$ cat config.mk
export PLATFORM = asap7
export DESIGN_NAME = dout_event_fifo
export DESIGN_NICKNAME = d
export VERILOG_FILES = /design/src/rtl/dout_event_fifo.sv
export SDC_FILE = /design/constraint.sdc
export NUM_CORES = 1
export LEC_CHECK = 0
export BUFFER_PORTS_ARGS = -buffer_cell BUFx2_ASAP7_75t_R
export CORE_AREA = 1 1 16.1 11.8
export CORNER = WC
export DETAILED_ROUTE_END_ITERATION = 8
export DIE_AREA = 0 0 17.1 12.8
export PLACE_DENSITY_LB_ADDON = 0.1
export REMOVE_ABC_BUFFERS = 1
export SYNTH_ARGS = -nofsm -noshare
export SYNTH_HDL_FRONTEND = slang
export SYNTH_SLANG_ARGS = --single-unit
$ cat constraint.sdc
# times in ps, capacitances in fF
create_clock -name CLK_w -period 560 [get_ports CLK_w]
set_clock_uncertainty 10 [all_clocks]
set_input_delay 56 -clock CLK_w [delete_from_list [all_inputs] [get_ports CLK_w]]
set_output_delay 56 -clock CLK_w [all_outputs]
set_load 2 [all_outputs]
$ cat src/rtl/dout_event_fifo.sv
// dout_event_fifo: classifies counter LOAD/WRAP events and buffers them in a first-word-fall-through FIFO
module dout_event_fifo #(
  parameter int WIDTH = 4,
  parameter int DEPTH = 8,
  parameter int AW    = 3
) (
  input  logic             CLK_w,
  input  logic             RST,
  input  logic             SEL_w,
  input  logic [WIDTH-1:0] CNT,
  input  logic             CLR,
  output logic             EV_VALID,
  input  logic             EV_READY,
  output logic [WIDTH+1:0] EV_DATA,
  output logic [AW:0]      LEVEL,
  output logic             OVF,
  output logic [7:0]       OVF_CNT
);
  logic             sel_d;
  logic [WIDTH-1:0] prev_cnt;
  logic [AW-1:0]    wr, rd;
  logic [WIDTH+1:0] mem [DEPTH];
  logic [WIDTH+1:0] last;
  logic [1:0]       typ;
  logic             push, pop, full, accept, drop;
  always_comb begin
    typ    = sel_d ? 2'b01 : (&prev_cnt && CNT == '0) ? 2'b10 : 2'b00;
    push   = typ != 2'b00;
    pop    = EV_VALID && EV_READY;
    full   = LEVEL == (AW+1)'(DEPTH);
    accept = push && (!full || pop);
    drop   = push && full && !pop;
  end
  assign EV_VALID = LEVEL != '0;
  // the last popped entry keeps EV_DATA stable while the FIFO is empty
  assign EV_DATA  = EV_VALID ? mem[rd] : last;
  always_ff @(posedge CLK_w or negedge RST)
    if (!RST) begin
      sel_d    <= 1'b0;
      prev_cnt <= '0;
      wr       <= '0;
      rd       <= '0;
      last     <= '0;
      LEVEL    <= '0;
      OVF      <= 1'b0;
      OVF_CNT  <= 8'd0;
    end else begin
      sel_d    <= SEL_w;
      prev_cnt <= CNT;
      if (accept) wr <= wr + AW'(1);
      if (pop) begin
        rd   <= rd + AW'(1);
        last <= mem[rd];
      end
      LEVEL   <= LEVEL + (AW+1)'(accept) - (AW+1)'(pop);
      OVF     <= drop || (OVF && !CLR);
      OVF_CNT <= drop ? (CLR ? 8'd1 : OVF_CNT + 8'(OVF_CNT != 8'hFF)) : CLR ? 8'd0 : OVF_CNT;
    end
  always_ff @(posedge CLK_w)
    if (accept) mem[wr] <= {typ, CNT};
endmodule

==> results of run 1 <==
==> power by group through the flow <==
| stage | Combinational [mW] | Sequential, mW | Clock [mW] |
|---|---|---|---|
| 3_3_place_gp | 0.291 | 0.258 | 0 |
| 3_5_place_dp | 0.290 | 0.258 | 0 |
| 5_1_grt | 0.318 | 0.256 | 0.0919 |
| 2_1_floorplan | 0.227 | 0.265 | 0 |
| 4_1_cts | 0.294 | 0.253 | 0.0873 |
| 6_report | 0.302 | 0.253 | 0.0854 |
==> state kept, by name, summed over array words and instances (netlist names) <==
name and flops:
mem 48, last 6, OVF_CNT 8, OVF 1, sel_d 1, LEVEL 4, rd 3, wr 3
prev_cnt 4
==> stage by stage <==
stage / power [mW] / hold WS (ps) / TNS [ps]
floorplan: 0.491 / 17.8 / -203
global placement: 0.549 / 53.2 / 0
detailed placement: 0.548 / 53.0 / 0
CTS: 0.635 / 0.418 / -6.54
global route: 0.666 / -0.718 / -3.99
finish: 0.640 / 3.74 / 0
==> what timing repair did <==
| action | in CTS | in global routing |
|---|---|---|
| cloned | 0 | 2 |
| pin swaps | 0 | 0 |
| resized for setup | 4 | 9 |
| hold buffers | 8 | 0 |
| setup buffers | 1 | 1 |
| endpoints found under the hold margin | 39 | 0 |
| setup endpoints to repair | 6 | 6 |
==> cells by family (layout without fill, tap and decap cells) <==
kind of cell | Yosys count | in the layout
flip-flops | 78 | 78
other | 1 | 30
AND/OR/NAND/NOR | 124 | 124
buffers and inverters | 71 | 116
XOR/XNOR | 10 | 10
AO/OA/AOI/OAI | 114 | 114
adder cells (fa/ha/maj) | 1 | 1
==> synthesized netlist by cell type (2+ instances only) <==
cell type,count
NOR2x1,22
NAND2x1,60
BUFx2,12
OA211x2,18
OA21x2,45
OR2x2,6
AO32x1,2
BUFx4f,2
XNOR2x2,9
AO21x1,29
BUFx3,6
INVx1,46
AND2x2,4
AOI21x1,9
OR3x1,14
DFFASRHQNx1,30
BUFx6f,5
OR5x1,7
AND3x1,3
OR4x1,2
DFFHQNx1,48
OAI21x1,11
AND5x1,3
==> metal layers <==
layer	vias to the layer above	routed length, um
M1	1426	-
M2	2079	574
M3	143	470
M4	35	67
M5	0	26
M6	0	0
M7	-	0
==> worst paths after layout <==
check	start	end	slack, ps	depth (start not counted)
hold / removal	CLR	OVF_CNT[5]$_DFFE_PN0P_	4	3
min in group asynchronous	RST	OVF_CNT[4]$_DFFE_PN0P_	8	2
setup / recovery	rd[1]$_DFFE_PN0P_	EV_DATA[2]	13	8
setup reg to reg	LEVEL[2]$_DFF_PN0_	LEVEL[2]$_DFF_PN0_	37	8
hold reg to reg	mem[3][4]$_DFFE_PP_	mem[3][4]$_DFFE_PP_	69	1
max in group asynchronous	RST	last[5]$_DFFE_PN0P_	476	2
==> worst min-delay path, cell delays in order <==
cell	delay, ps
BUFx2	19
BUFx2	39
AOI21x1	18
==> cell type report <==
type	instances	area, um2
tie	30	1.31
sequential	78	25.4
fill	808	96.5
tap	78	2.27
multi-input combinational	249	25.0
clock buffer	14	1.63
clock inverter	2	0.146
timing repair buffer	54	4.40
inverter	46	2.04
==> cell usage in the layout, fill, tap and decap left out, types with 18 or more instances in the layout <==
master,synthesis,layout
OA211x2,18,18
NOR2x1,22,22
DFFHQNx1,48,48
TIEHIx1,1,30
OA21x2,45,45
DFFASRHQNx1,30,30
INVx1,46,44
NAND2x1,60,59
BUFx2,12,49
AO21x1,29,29
==> out/metrics.csv, run 1 <==
stage,metric,value,unit
run_status,status,finished clean,
yosys,synth.top_cell.area_share,25.6,%
worst_setup_path,crit_required,494,ps
power_and_ir_drop,pwr-share-comb,47.2,%
layout,fin_util,39.2,%
floorplan,io_pins,29,
floorplan,chipHeight,12.8,um
floorplan,core,159,um2
layout,final_area,62.2,um2
drt,drc,0,
placement,dpl.hpwl,816,um
timing,timing.final.crit_period,547,ps
worst_setup_path,start_kind,flop,
power_and_ir_drop,p_leak,622,nW
placement,gp_congestion,0.562,
placement,placed_area,59.0,um2
yosys,synth_cell_types,29,
timing,max_freq,1830,MHz
placement,pre_cts_ws,45.0,ps
drt,via_per_inst,6.68,
yosys,ys_warn_count,1,
floorplan,initial_core_util,34.5,%
timing,period_share,97.6,%
clock_tree,cts_buffers,9,
global_routing,grt_busiest_layer,M2,
clock_tree,cts_tree,done,
yosys,synth_compound_area_share,21.6,%
worst_setup_path,worstSetupEndpointType,primary output,
yosys,ys.flop_type,DFFHQNx1,
power_and_ir_drop,p_per_area,10300,nW/um2
yosys,ys_seq_area_share,46.4,%
clock_tree,cts_root_buf,BUFx4,
worst_setup_path,path_buf_inv,3,
worst_setup_path,critPathTopFamily,compound AO/OA/AOI/OAI gates,
yosys,synth_comb_area_leader,compound AO/OA/AOI/OAI gates,
worst_setup_path,crit_fanout,6,
yosys,synth-adder-area-share,0.373,%
drt,ant_nets,0,
yosys,synth_area,54.7,um2
global_routing,grt_max_degree,31,
hold_path,hold_path_class,in2reg,
global_routing,overflow,0,
power_and_ir_drop,p_int,0.421,mW
yosys,synth_cells,399,
worst_setup_path,crit_type,reg2out,
yosys,synth_xor_area_share,2.96,%
worst_setup_path,slowest_stage,DFFASRHQNx1,
worst_setup_path,slowest_delay,98,ps
drt,first_iter_violations,47,
clock_tree,clkSlewWorstSetupHoldPaths,38,ps
layout,syn_to_final_growth,13.6,%
yosys,synth_simple_gate_area_share,20.7,%
timing,slew_headroom,32.6,%
floorplan,fp.dieW,17.1,um
layout,drive_above_1_share,33.2,%
job,max-cap-violations,0,
timing,final-setup-viol-count,0,
worst_setup_path,cp_cell_sequence,BUFx6f > BUFx6f > NAND2x1 > OA211x2 > OR3x1 > OA21x2 > AO21x1 > BUFx2,
global_routing,grt.total_usage,6.27,%
floorplan,dieArea,219,um2
yosys,synth-seq-cells,78,
layout,instances_no_fill,551,
timing,rsz0062_at_grt,true,
clock_tree,htreeDepth,3,
global_routing,grt_pass1_vias,3127,
power_and_ir_drop,p_seq_share,39.5,%
timing,tightest_slew,216,ps
layout,diodes,0,
worst_setup_path,cp.arrival,481,ps
timing,drv_slew,0,
yosys,syn_area_per_cell,0.137,um2
global_routing,use_m2,17.0,%
clock_tree,clock_latency,93,ps
power_and_ir_drop,ir_drop,2.30,mV
power_and_ir_drop,pwr-share-clk,13.3,%
layout,layout.nets,478,
drt,wl_per_cell,2.07,um
placement,dp.cells,523,
timing,timing_hold_violations_final,0,
floorplan,rows,39,
clock_tree,clock-sinks,78,
drt,wl,1140,um
global_routing,grt_use_m3,10.2,%
drt,drt_pass1_iterations,2,
clock_tree,clockBufferDepth,2,
power_and_ir_drop,power_switching,0.219,mW
timing,layout_setup_ws,13.4,ps
yosys,synthTopCellsByArea,"DFFHQNx1 (26%), DFFASRHQNx1 (21%), NAND2x1 (9.6%)",
yosys,synthArstFlopShare,38.5,%
global_routing,grt_pass1_wl,1720,um
power_and_ir_drop,switching_share,34.2,%
worst_setup_path,worst_path_most_repeated_cell,BUFx6f,
drt,num_vias,3683,
placement,portBuffers,28,
global_routing,use_m4,2.15,%
yosys,synth_area_leader_cell,DFFHQNx1,
No activity file was read; power rests on OpenSTA's default activity.
==> run 2, diff against run 1 <==
--- a/config.mk
+++ b/config.mk
@@ -10,8 +10,9 @@
 export CORNER = WC
 export DETAILED_ROUTE_END_ITERATION = 8
 export DIE_AREA = 0 0 17.1 12.8
-export PLACE_DENSITY_LB_ADDON = 0.1
+export PLACE_DENSITY = 0.63
 export REMOVE_ABC_BUFFERS = 1
+export SLEW_MARGIN = 20
 export SYNTH_ARGS = -nofsm -noshare
 export SYNTH_HDL_FRONTEND = slang
 export SYNTH_SLANG_ARGS = --single-unit
==> constraint.sdc (replaced) <==
# times in ps, capacitances in fF
create_clock -name CLK_w -period 560 [get_ports CLK_w]
set_clock_uncertainty 10 [all_clocks]
set_input_delay 28 -clock CLK_w [delete_from_list [all_inputs] [get_ports CLK_w]]
set_output_delay 28 -clock CLK_w [all_outputs]
set_load 2 [all_outputs]
==> run 2 against run 1 <==
Compared with the run above:
- cell count did not move
- count of clock-buffer cells in the layout did not move
- largest power group unchanged
- worst hold slack got worse by 2.5 ps
- global-route usage fell by 0.65 points
- sequential cell count did not move
==> out/metrics.csv, run 2 (synthesized netlist as in run 1, its figures left out) <==
stage,metric,value,unit,change
timing,final-setup-viol-count,0,,unchanged
layout,multi_input_area,24.9,um2,-0.23%
layout,mostFrequentLayoutCells,"NAND2x1 (60), BUFx2 (52), DFFHQNx1 (48)",,
worst_setup_path,r2r_start,LEVEL[2]$_DFF_PN0_,,
power_and_ir_drop,ir_drop,2.85,mV,+24%
clock_tree,htreeDepth,3,,unchanged
drt,num_vias,3608,,-2.0%
global_routing,grt_pass1_vias,3261,,+4.3%
layout,syn_to_final_growth,14.0,%,
layout,seqCellArea,25.4,um2,unchanged
placement,gp_congestion,0.548,,-2.4%
timing,max_freq,1860,MHz,+1.7%
placement,dpl.hpwl,692,um,-15%
timing,layout_setup_ws,22.5,ps,+9.08 ps
layout,nFillCells,791,,-2.1%
layout,drive_above_1_share,32.8,%,-0.42 points
drt,first_iter_violations,54,,+15%
floorplan,rows,39,,unchanged
timing,timing_hold_violations_final,0,,unchanged
worst_setup_path,rrSetupSlack,50,ps,+12 ps
drt,ant_nets,0,,unchanged
layout,final_common_cell,NAND2x1,,
global_routing,grt_max_degree,31,,unchanged
timing,tightest_slew,213,ps,-2.63 ps
worst_setup_path,crit_type,reg2out,,
layout,largest_registers,"mem (48), OVF_CNT (8), last (6)",,
clock_tree,clock-sinks,78,,unchanged
worst_setup_path,rr_worst_depth,8,,unchanged
worst_setup_path,start_kind,flop,,
global_routing,grt_pass1_wl,1580,um,-8.0%
clock_tree,postCtsSetupBuffers,0,,-1
hold_path,hold_path_class,in2async,,
worst_setup_path,worstSetupEndpointType,primary output,,
global_routing,grt.total_usage,5.62,%,-0.65 points
worst_setup_path,crit_fanout,20,,+14
global_routing,overflow,0,,unchanged
run_status,status,finished clean,,
clock_tree,clock_latency,93,ps,about the same
clock_tree,clkSlewWorstSetupHoldPaths,39,ps,about the same
drt,drt_pass1_iterations,3,,+1
drt,via_per_inst,6.55,,-2.0%
timing,slew_headroom,33.4,%,+0.82 points
worst_setup_path,crit_required,522,ps,+28 ps
power_and_ir_drop,p_leak,625,nW,+0.55%
power_and_ir_drop,power.total,0.650,mW,+1.5%
floorplan,io_pins,29,,unchanged
worst_setup_path,cp.arrival,500,ps,+19 ps
placement,portBuffers,28,,unchanged
placement,pre_cts_ws,53.0,ps,+8.00 ps
floorplan,chipHeight,12.8,um,unchanged
timing,timing.final.crit_period,538,ps,-9.08 ps
clock_tree,clockBufferDepth,2,,unchanged
clock_tree,cts_buffers,9,,unchanged
clock_tree,cts_tree,done,,
drt,wl,985,um,-13%
timing,rsz0062_at_grt,false,,
layout,diodes,0,,unchanged
timing,totalNegativeSetupSlack,0,ps,unchanged
layout,largest-register,mem,,
worst_setup_path,r2r-end,LEVEL[2]$_DFF_PN0_,,
job,max-cap-violations,0,,unchanged
drt,wl_per_cell,1.79,um,-13%
timing,period_share,96.0,%,-1.6 points
power_and_ir_drop,p_per_area,10400,nW/um2,+1.1%
floorplan,core,159,um2,unchanged
timing,drv_slew,0,,unchanged
floorplan,fp.dieW,17.1,um,unchanged
clock_tree,cts_root_buf,BUFx4,,
floorplan,dieArea,219,um2,unchanged
layout,layout.nets,478,,unchanged
layout,largest_reg_flops,48,,unchanged
drt,drc,0,,unchanged
floorplan,initial_core_util,34.5,%,unchanged
run 2: cell count changes in the layout (fill, tap and decap cells not counted):
cell	before	now
BUFx5	0	1
BUFx4f	3	1
INVx1	44	45
BUFx24	0	2
INVx2	2	0
NAND2x1	59	60
BUFx2	49	52
BUFx10	3	2
NAND2x2	1	0
BUFx3	0	1
BUFx6f	4	0
INVx3	2	3
run 2: how the worst max path moves through the flow:
stage                               start                 end  slack (ps)  cells after the start
finish                  rd[1]$_DFFE_PN0P_          EV_DATA[4]          22                      6
global route            rd[0]$_DFFE_PN0P_          EV_DATA[2]           3                      7
CTS                     rd[0]$_DFFE_PN0P_          EV_DATA[5]           6                      7
detailed placement     LEVEL[2]$_DFF_PN0_  LEVEL[2]$_DFF_PN0_          53                      8
global placement    prev_cnt[3]$_DFF_PN0_  LEVEL[2]$_DFF_PN0_          63                      8
floorplan              LEVEL[0]$_DFF_PN0_  LEVEL[2]$_DFF_PN0_         -27                      8
run 2: critical path: stages, from the launching register on:
cell and delay (ps):
DFFASRHQNx1 106, BUFx3 64, OA211x2 76, OR3x1 53
OA21x2 33, AO21x1 31, BUFx2 34
run 2: what timing repair did:
action	CTS	global route
setup endpoints to repair	6	6
resized for setup	4	2
hold buffers	18	1
cloned	0	0
endpoints found under the hold margin	52	3
run 2: cell type report:
cell class                      count  share of cell area, %
Sequential cell                    78                   40.7
Inverter                           46                   3.27
Multi-Input combinational cell    249                   40.0
Timing Repair Buffer               54                   6.40
Tap cell                           78                   3.65
Clock buffer                       14                   3.72
Clock inverter                      2                  0.234
Tie cell                           30                   2.10
run 2: layer usage:
layer / vias to the layer above / wire length [um] / GRT usage [%]
M1: 1425 / - / -
M2: 2003 / 447 / 13.7
M3: 150 / 445 / 10.3
M4: 30 / 65 / 1.86
M5: 0 / 26 / 1.75
M6: 0 / 0 / 0
M7: - / 0 / 0
run 2: through the flow:
| stage | instance area (um2) | cells | hold WS [ps] | utilization [%] |
|---|---|---|---|---|
| floorplan | 53.6 | 403 | -10.2 | - |
| global placement | 58.5 | 516 | 25.1 | 36.9 |
| detailed placement | 58.5 | 516 | 25.3 | 36.9 |
| CTS | 62.3 | 550 | 0.0879 | 39.3 |
| global route | 62.4 | 551 | 2.82 | 39.3 |
| finish | 62.4 | 551 | 1.25 | 39.3 |
run 2: power breakdown:
group / leakage [nW] / switching (mW) / internal [mW]
combinational: 357 / 0.128 / 0.159
clock: 47.1 / 0.0459 / 0.0660
sequential: 221 / 0.0406 / 0.211
total: 625 / 0.214 / 0.435
==> run 3, diff against run 2 <==
--- a/config.mk
+++ b/config.mk
@@ -6,11 +6,11 @@
 export NUM_CORES = 1
 export LEC_CHECK = 0
 export BUFFER_PORTS_ARGS = -buffer_cell BUFx2_ASAP7_75t_R
-export CORE_AREA = 1 1 16.1 11.8
+export CORE_AREA = 1.2 1.2 16.3 12
 export CORNER = WC
 export DETAILED_ROUTE_END_ITERATION = 8
-export DIE_AREA = 0 0 17.1 12.8
-export PLACE_DENSITY = 0.63
+export DIE_AREA = 0 0 17.5 13.2
+export PLACE_DENSITY = 0.64
 export REMOVE_ABC_BUFFERS = 1
 export SLEW_MARGIN = 20
 export SYNTH_ARGS = -nofsm -noshare
==> run 3 against run 2 <==
Compared with the run above:
- the run now ends with hold timing unresolved
- core utilization down 0.11 points
- register-to-register slack hardly changed
- sequential power barely moved
- clock power is 18% lower
- critical path type unchanged
- largest cell class unchanged
- largest power group unchanged
==> out/metrics.csv, run 3 (synthesized netlist as in run 1, its figures left out) <==
stage,metric,value,unit,change
worst_setup_path,rr_worst_depth,8,,unchanged
job,max-cap-violations,0,,unchanged
clock_tree,cts_tree,done,,
layout,instances_no_fill,553,,+0.36%
worst_setup_path,rrSetupSlack,50,ps,about the same
floorplan,dieArea,231,um2,+5.5%
placement,portBuffers,28,,unchanged
layout,drive_above_1_share,33.1,%,+0.28 points
drt,route.m3.wl,458,um,+2.9%
layout,nFillCells,773,,-2.3%
clock_tree,clock-sinks,78,,unchanged
timing,totalNegativeSetupSlack,0,ps,unchanged
layout,largest_registers,"mem (48), OVF_CNT (8), last (6)",,
run_status,violations,hold timing,,
drt,drc,0,,unchanged
floorplan,fp.dieW,17.5,um,+2.3%
layout,final_common_cell,NAND2x1,,
layout,mostFrequentLayoutCells,"NAND2x1 (60), BUFx2 (55), DFFHQNx1 (48)",,
worst_setup_path,r2r_start,prev_cnt[3]$_DFF_PN0_,,
hold_path,hold_path_class,in2async,,
placement,dp.cells,516,,unchanged
clock_tree,clkSlewWorstSetupHoldPaths,38,ps,about the same
power_and_ir_drop,ir_drop,2.82,mV,-0.74%
drt,wl_per_cell,1.85,um,+3.7%
drt,num_vias,3667,,+1.6%
clock_tree,postCtsSetupBuffers,0,,unchanged
placement,gp_congestion,0.540,,-1.5%
worst_setup_path,crit_fanout,16,,-20%
timing,timing_hold_violations_final,1,,+1
timing,tightest_slew,217,ps,+4.03 ps
drt,drt_pass1_iterations,4,,+1
clock_tree,htreeDepth,3,,unchanged
drt,first_iter_violations,73,,+35%
timing,hold_ws,-1.54,ps,-2.79 ps
power_and_ir_drop,p_leak,616,nW,-1.5%
layout,syn_to_final_growth,13.3,%,
worst_setup_path,start_kind,flop,,
timing,timing.final.crit_period,539,ps,+1.70 ps
clock_tree,clock_latency,93,ps,about the same
floorplan,chipHeight,13.2,um,+3.1%
power_and_ir_drop,p_per_area,10200,nW/um2,-2.3%
global_routing,grt_busiest_layer,M2,,
global_routing,overflow,0,,unchanged
global_routing,use_m4,1.75,%,-0.11 points
global_routing,grt_pass1_vias,3305,,+1.3%
worst_setup_path,slowest_delay,100,ps,-6 ps
worst_setup_path,cp_cell_sequence,BUFx2 > NAND2x1 > OA211x2 > AO21x1 > OA21x2 > AO21x1 > BUFx2,,
global_routing,grt_max_degree,31,,unchanged
timing,drv_slew,0,,unchanged
worst_setup_path,cp.arrival,501,ps,+2 ps
layout,diodes,0,,unchanged
run_status,status,finished with violations,,
clock_tree,clockBufferDepth,2,,unchanged
drt,via_per_inst,6.63,,+1.3%
global_routing,use_m2,14.0,%,+0.29 points
floorplan,core,158,um2,-0.36%
placement,dpl.hpwl,707,um,+2.1%
floorplan,rows,39,,unchanged
global_routing,grt.total_usage,5.56,%,-0.062 points
timing,max_freq,1850,MHz,-0.32%
drt,wl_m2,458,um,+2.5%
drt,wl_m4,75,um,+15%
drt,ant_nets,0,,unchanged
floorplan,initial_core_util,34.6,%,+0.12 points
timing,period_share,96.3,%,+0.30 points
worst_setup_path,worstSetupEndpointType,primary output,,
global_routing,grt_use_m3,9.83,%,-0.48 points
floorplan,io_pins,29,,unchanged
layout,layout.nets,480,,+0.42%
timing,slew_headroom,32.1,%,-1.3 points
timing,final-setup-viol-count,0,,unchanged
global_routing,grt_pass1_wl,1640,um,+4.0%
drt,wl,1030,um,+4.1%
layout,largest_reg_flops,48,,unchanged
layout,largest-register,mem,,
worst_setup_path,r2r-end,LEVEL[2]$_DFF_PN0_,,
clock_tree,cts_buffers,9,,unchanged
worst_setup_path,crit_type,reg2out,,
worst_setup_path,crit_required,522,ps,about the same
worst_setup_path,slowest_stage,DFFASRHQNx1,,
timing,rsz0062_at_grt,false,,
clock_tree,cts_root_buf,BUFx4,,
-- run 3: worst max-delay path, delay by kind of cell, from the launching register on --
family | cells | cell delay [ps]
AND/OR/NAND/NOR | 1 | 26
AO/OA/AOI/OAI | 4 | 168
buffers and inverters | 2 | 110
flip-flops | 1 | 100
-- run 3: power breakdown --
group	internal, mW	switching, mW	total, mW
clock network	0.0453	0.0461	0.0914
logic	0.159	0.128	0.288
registers	0.211	0.0413	0.252
-- run 3: stage by stage --
step / total power [mW] / hold slack (ps) / util [%] / worst slack [ps] / cell area (um2)
finish: 0.631 / -1.54 / 39.2 / 20.8 / 62.0
global route: 0.656 / 3.43 / 39.2 / 1.28 / 62.0
CTS: 0.633 / 1.81 / 39.2 / 3.05 / 62.0
detailed placement: 0.541 / 25.4 / 37.0 / 52.7 / 58.5
global placement: 0.538 / 25.2 / 37.0 / 60.0 / 58.5
floorplan: 0.491 / -10.2 / - / -27.4 / 53.6
-- run 3: final cells by class --
cell class / count / area (um2) / area share (%)
sequential: 78 / 25.4 / 40.9
clock buffer: 12 / 1.60 / 2.59
clock inverter: 4 / 0.321 / 0.517
inverter: 46 / 2.04 / 3.29
multi-input combinational: 249 / 24.9 / 40.2
tap: 78 / 2.27 / 3.67
tie: 30 / 1.31 / 2.12
timing repair buffer: 56 / 4.14 / 6.68
-- run 3: routing by layer --
| layer | part of all wire (%) | vias up |
|---|---|---|
| M2 | 45 | 2035 |
| M4 | 7.3 | 31 |
| M1 | - | 1430 |
| M6 | 0 | 0 |
| M3 | 45 | 171 |
| M7 | 0 | - |
| M5 | 3.0 | 0 |
-- run 3: worst max-delay path by stage --
stage | from | endpoint | slack, ps | cells after the start
after global placement | prev_cnt[3]$_DFF_PN0_ | LEVEL[2]$_DFF_PN0_ | 60 | 8
final | rd[1]$_DFFE_PN0P_ | EV_DATA[5] | 21 | 7
after global routing | rd[1]$_DFFE_PN0P_ | EV_DATA[5] | 1 | 7
after CTS | rd[0]$_DFFE_PN0P_ | EV_DATA[3] | 3 | 7
after floorplan | LEVEL[0]$_DFF_PN0_ | LEVEL[2]$_DFF_PN0_ | -27 | 8
after detailed placement | LEVEL[2]$_DFF_PN0_ | LEVEL[2]$_DFF_PN0_ | 53 | 8
-- run 3: repair_timing --
item,in CTS,in global routing
gates resized for setup,2,4
hold endpoints to repair,60,0
endpoints found under the setup margin,6,6
hold buffers,21,0
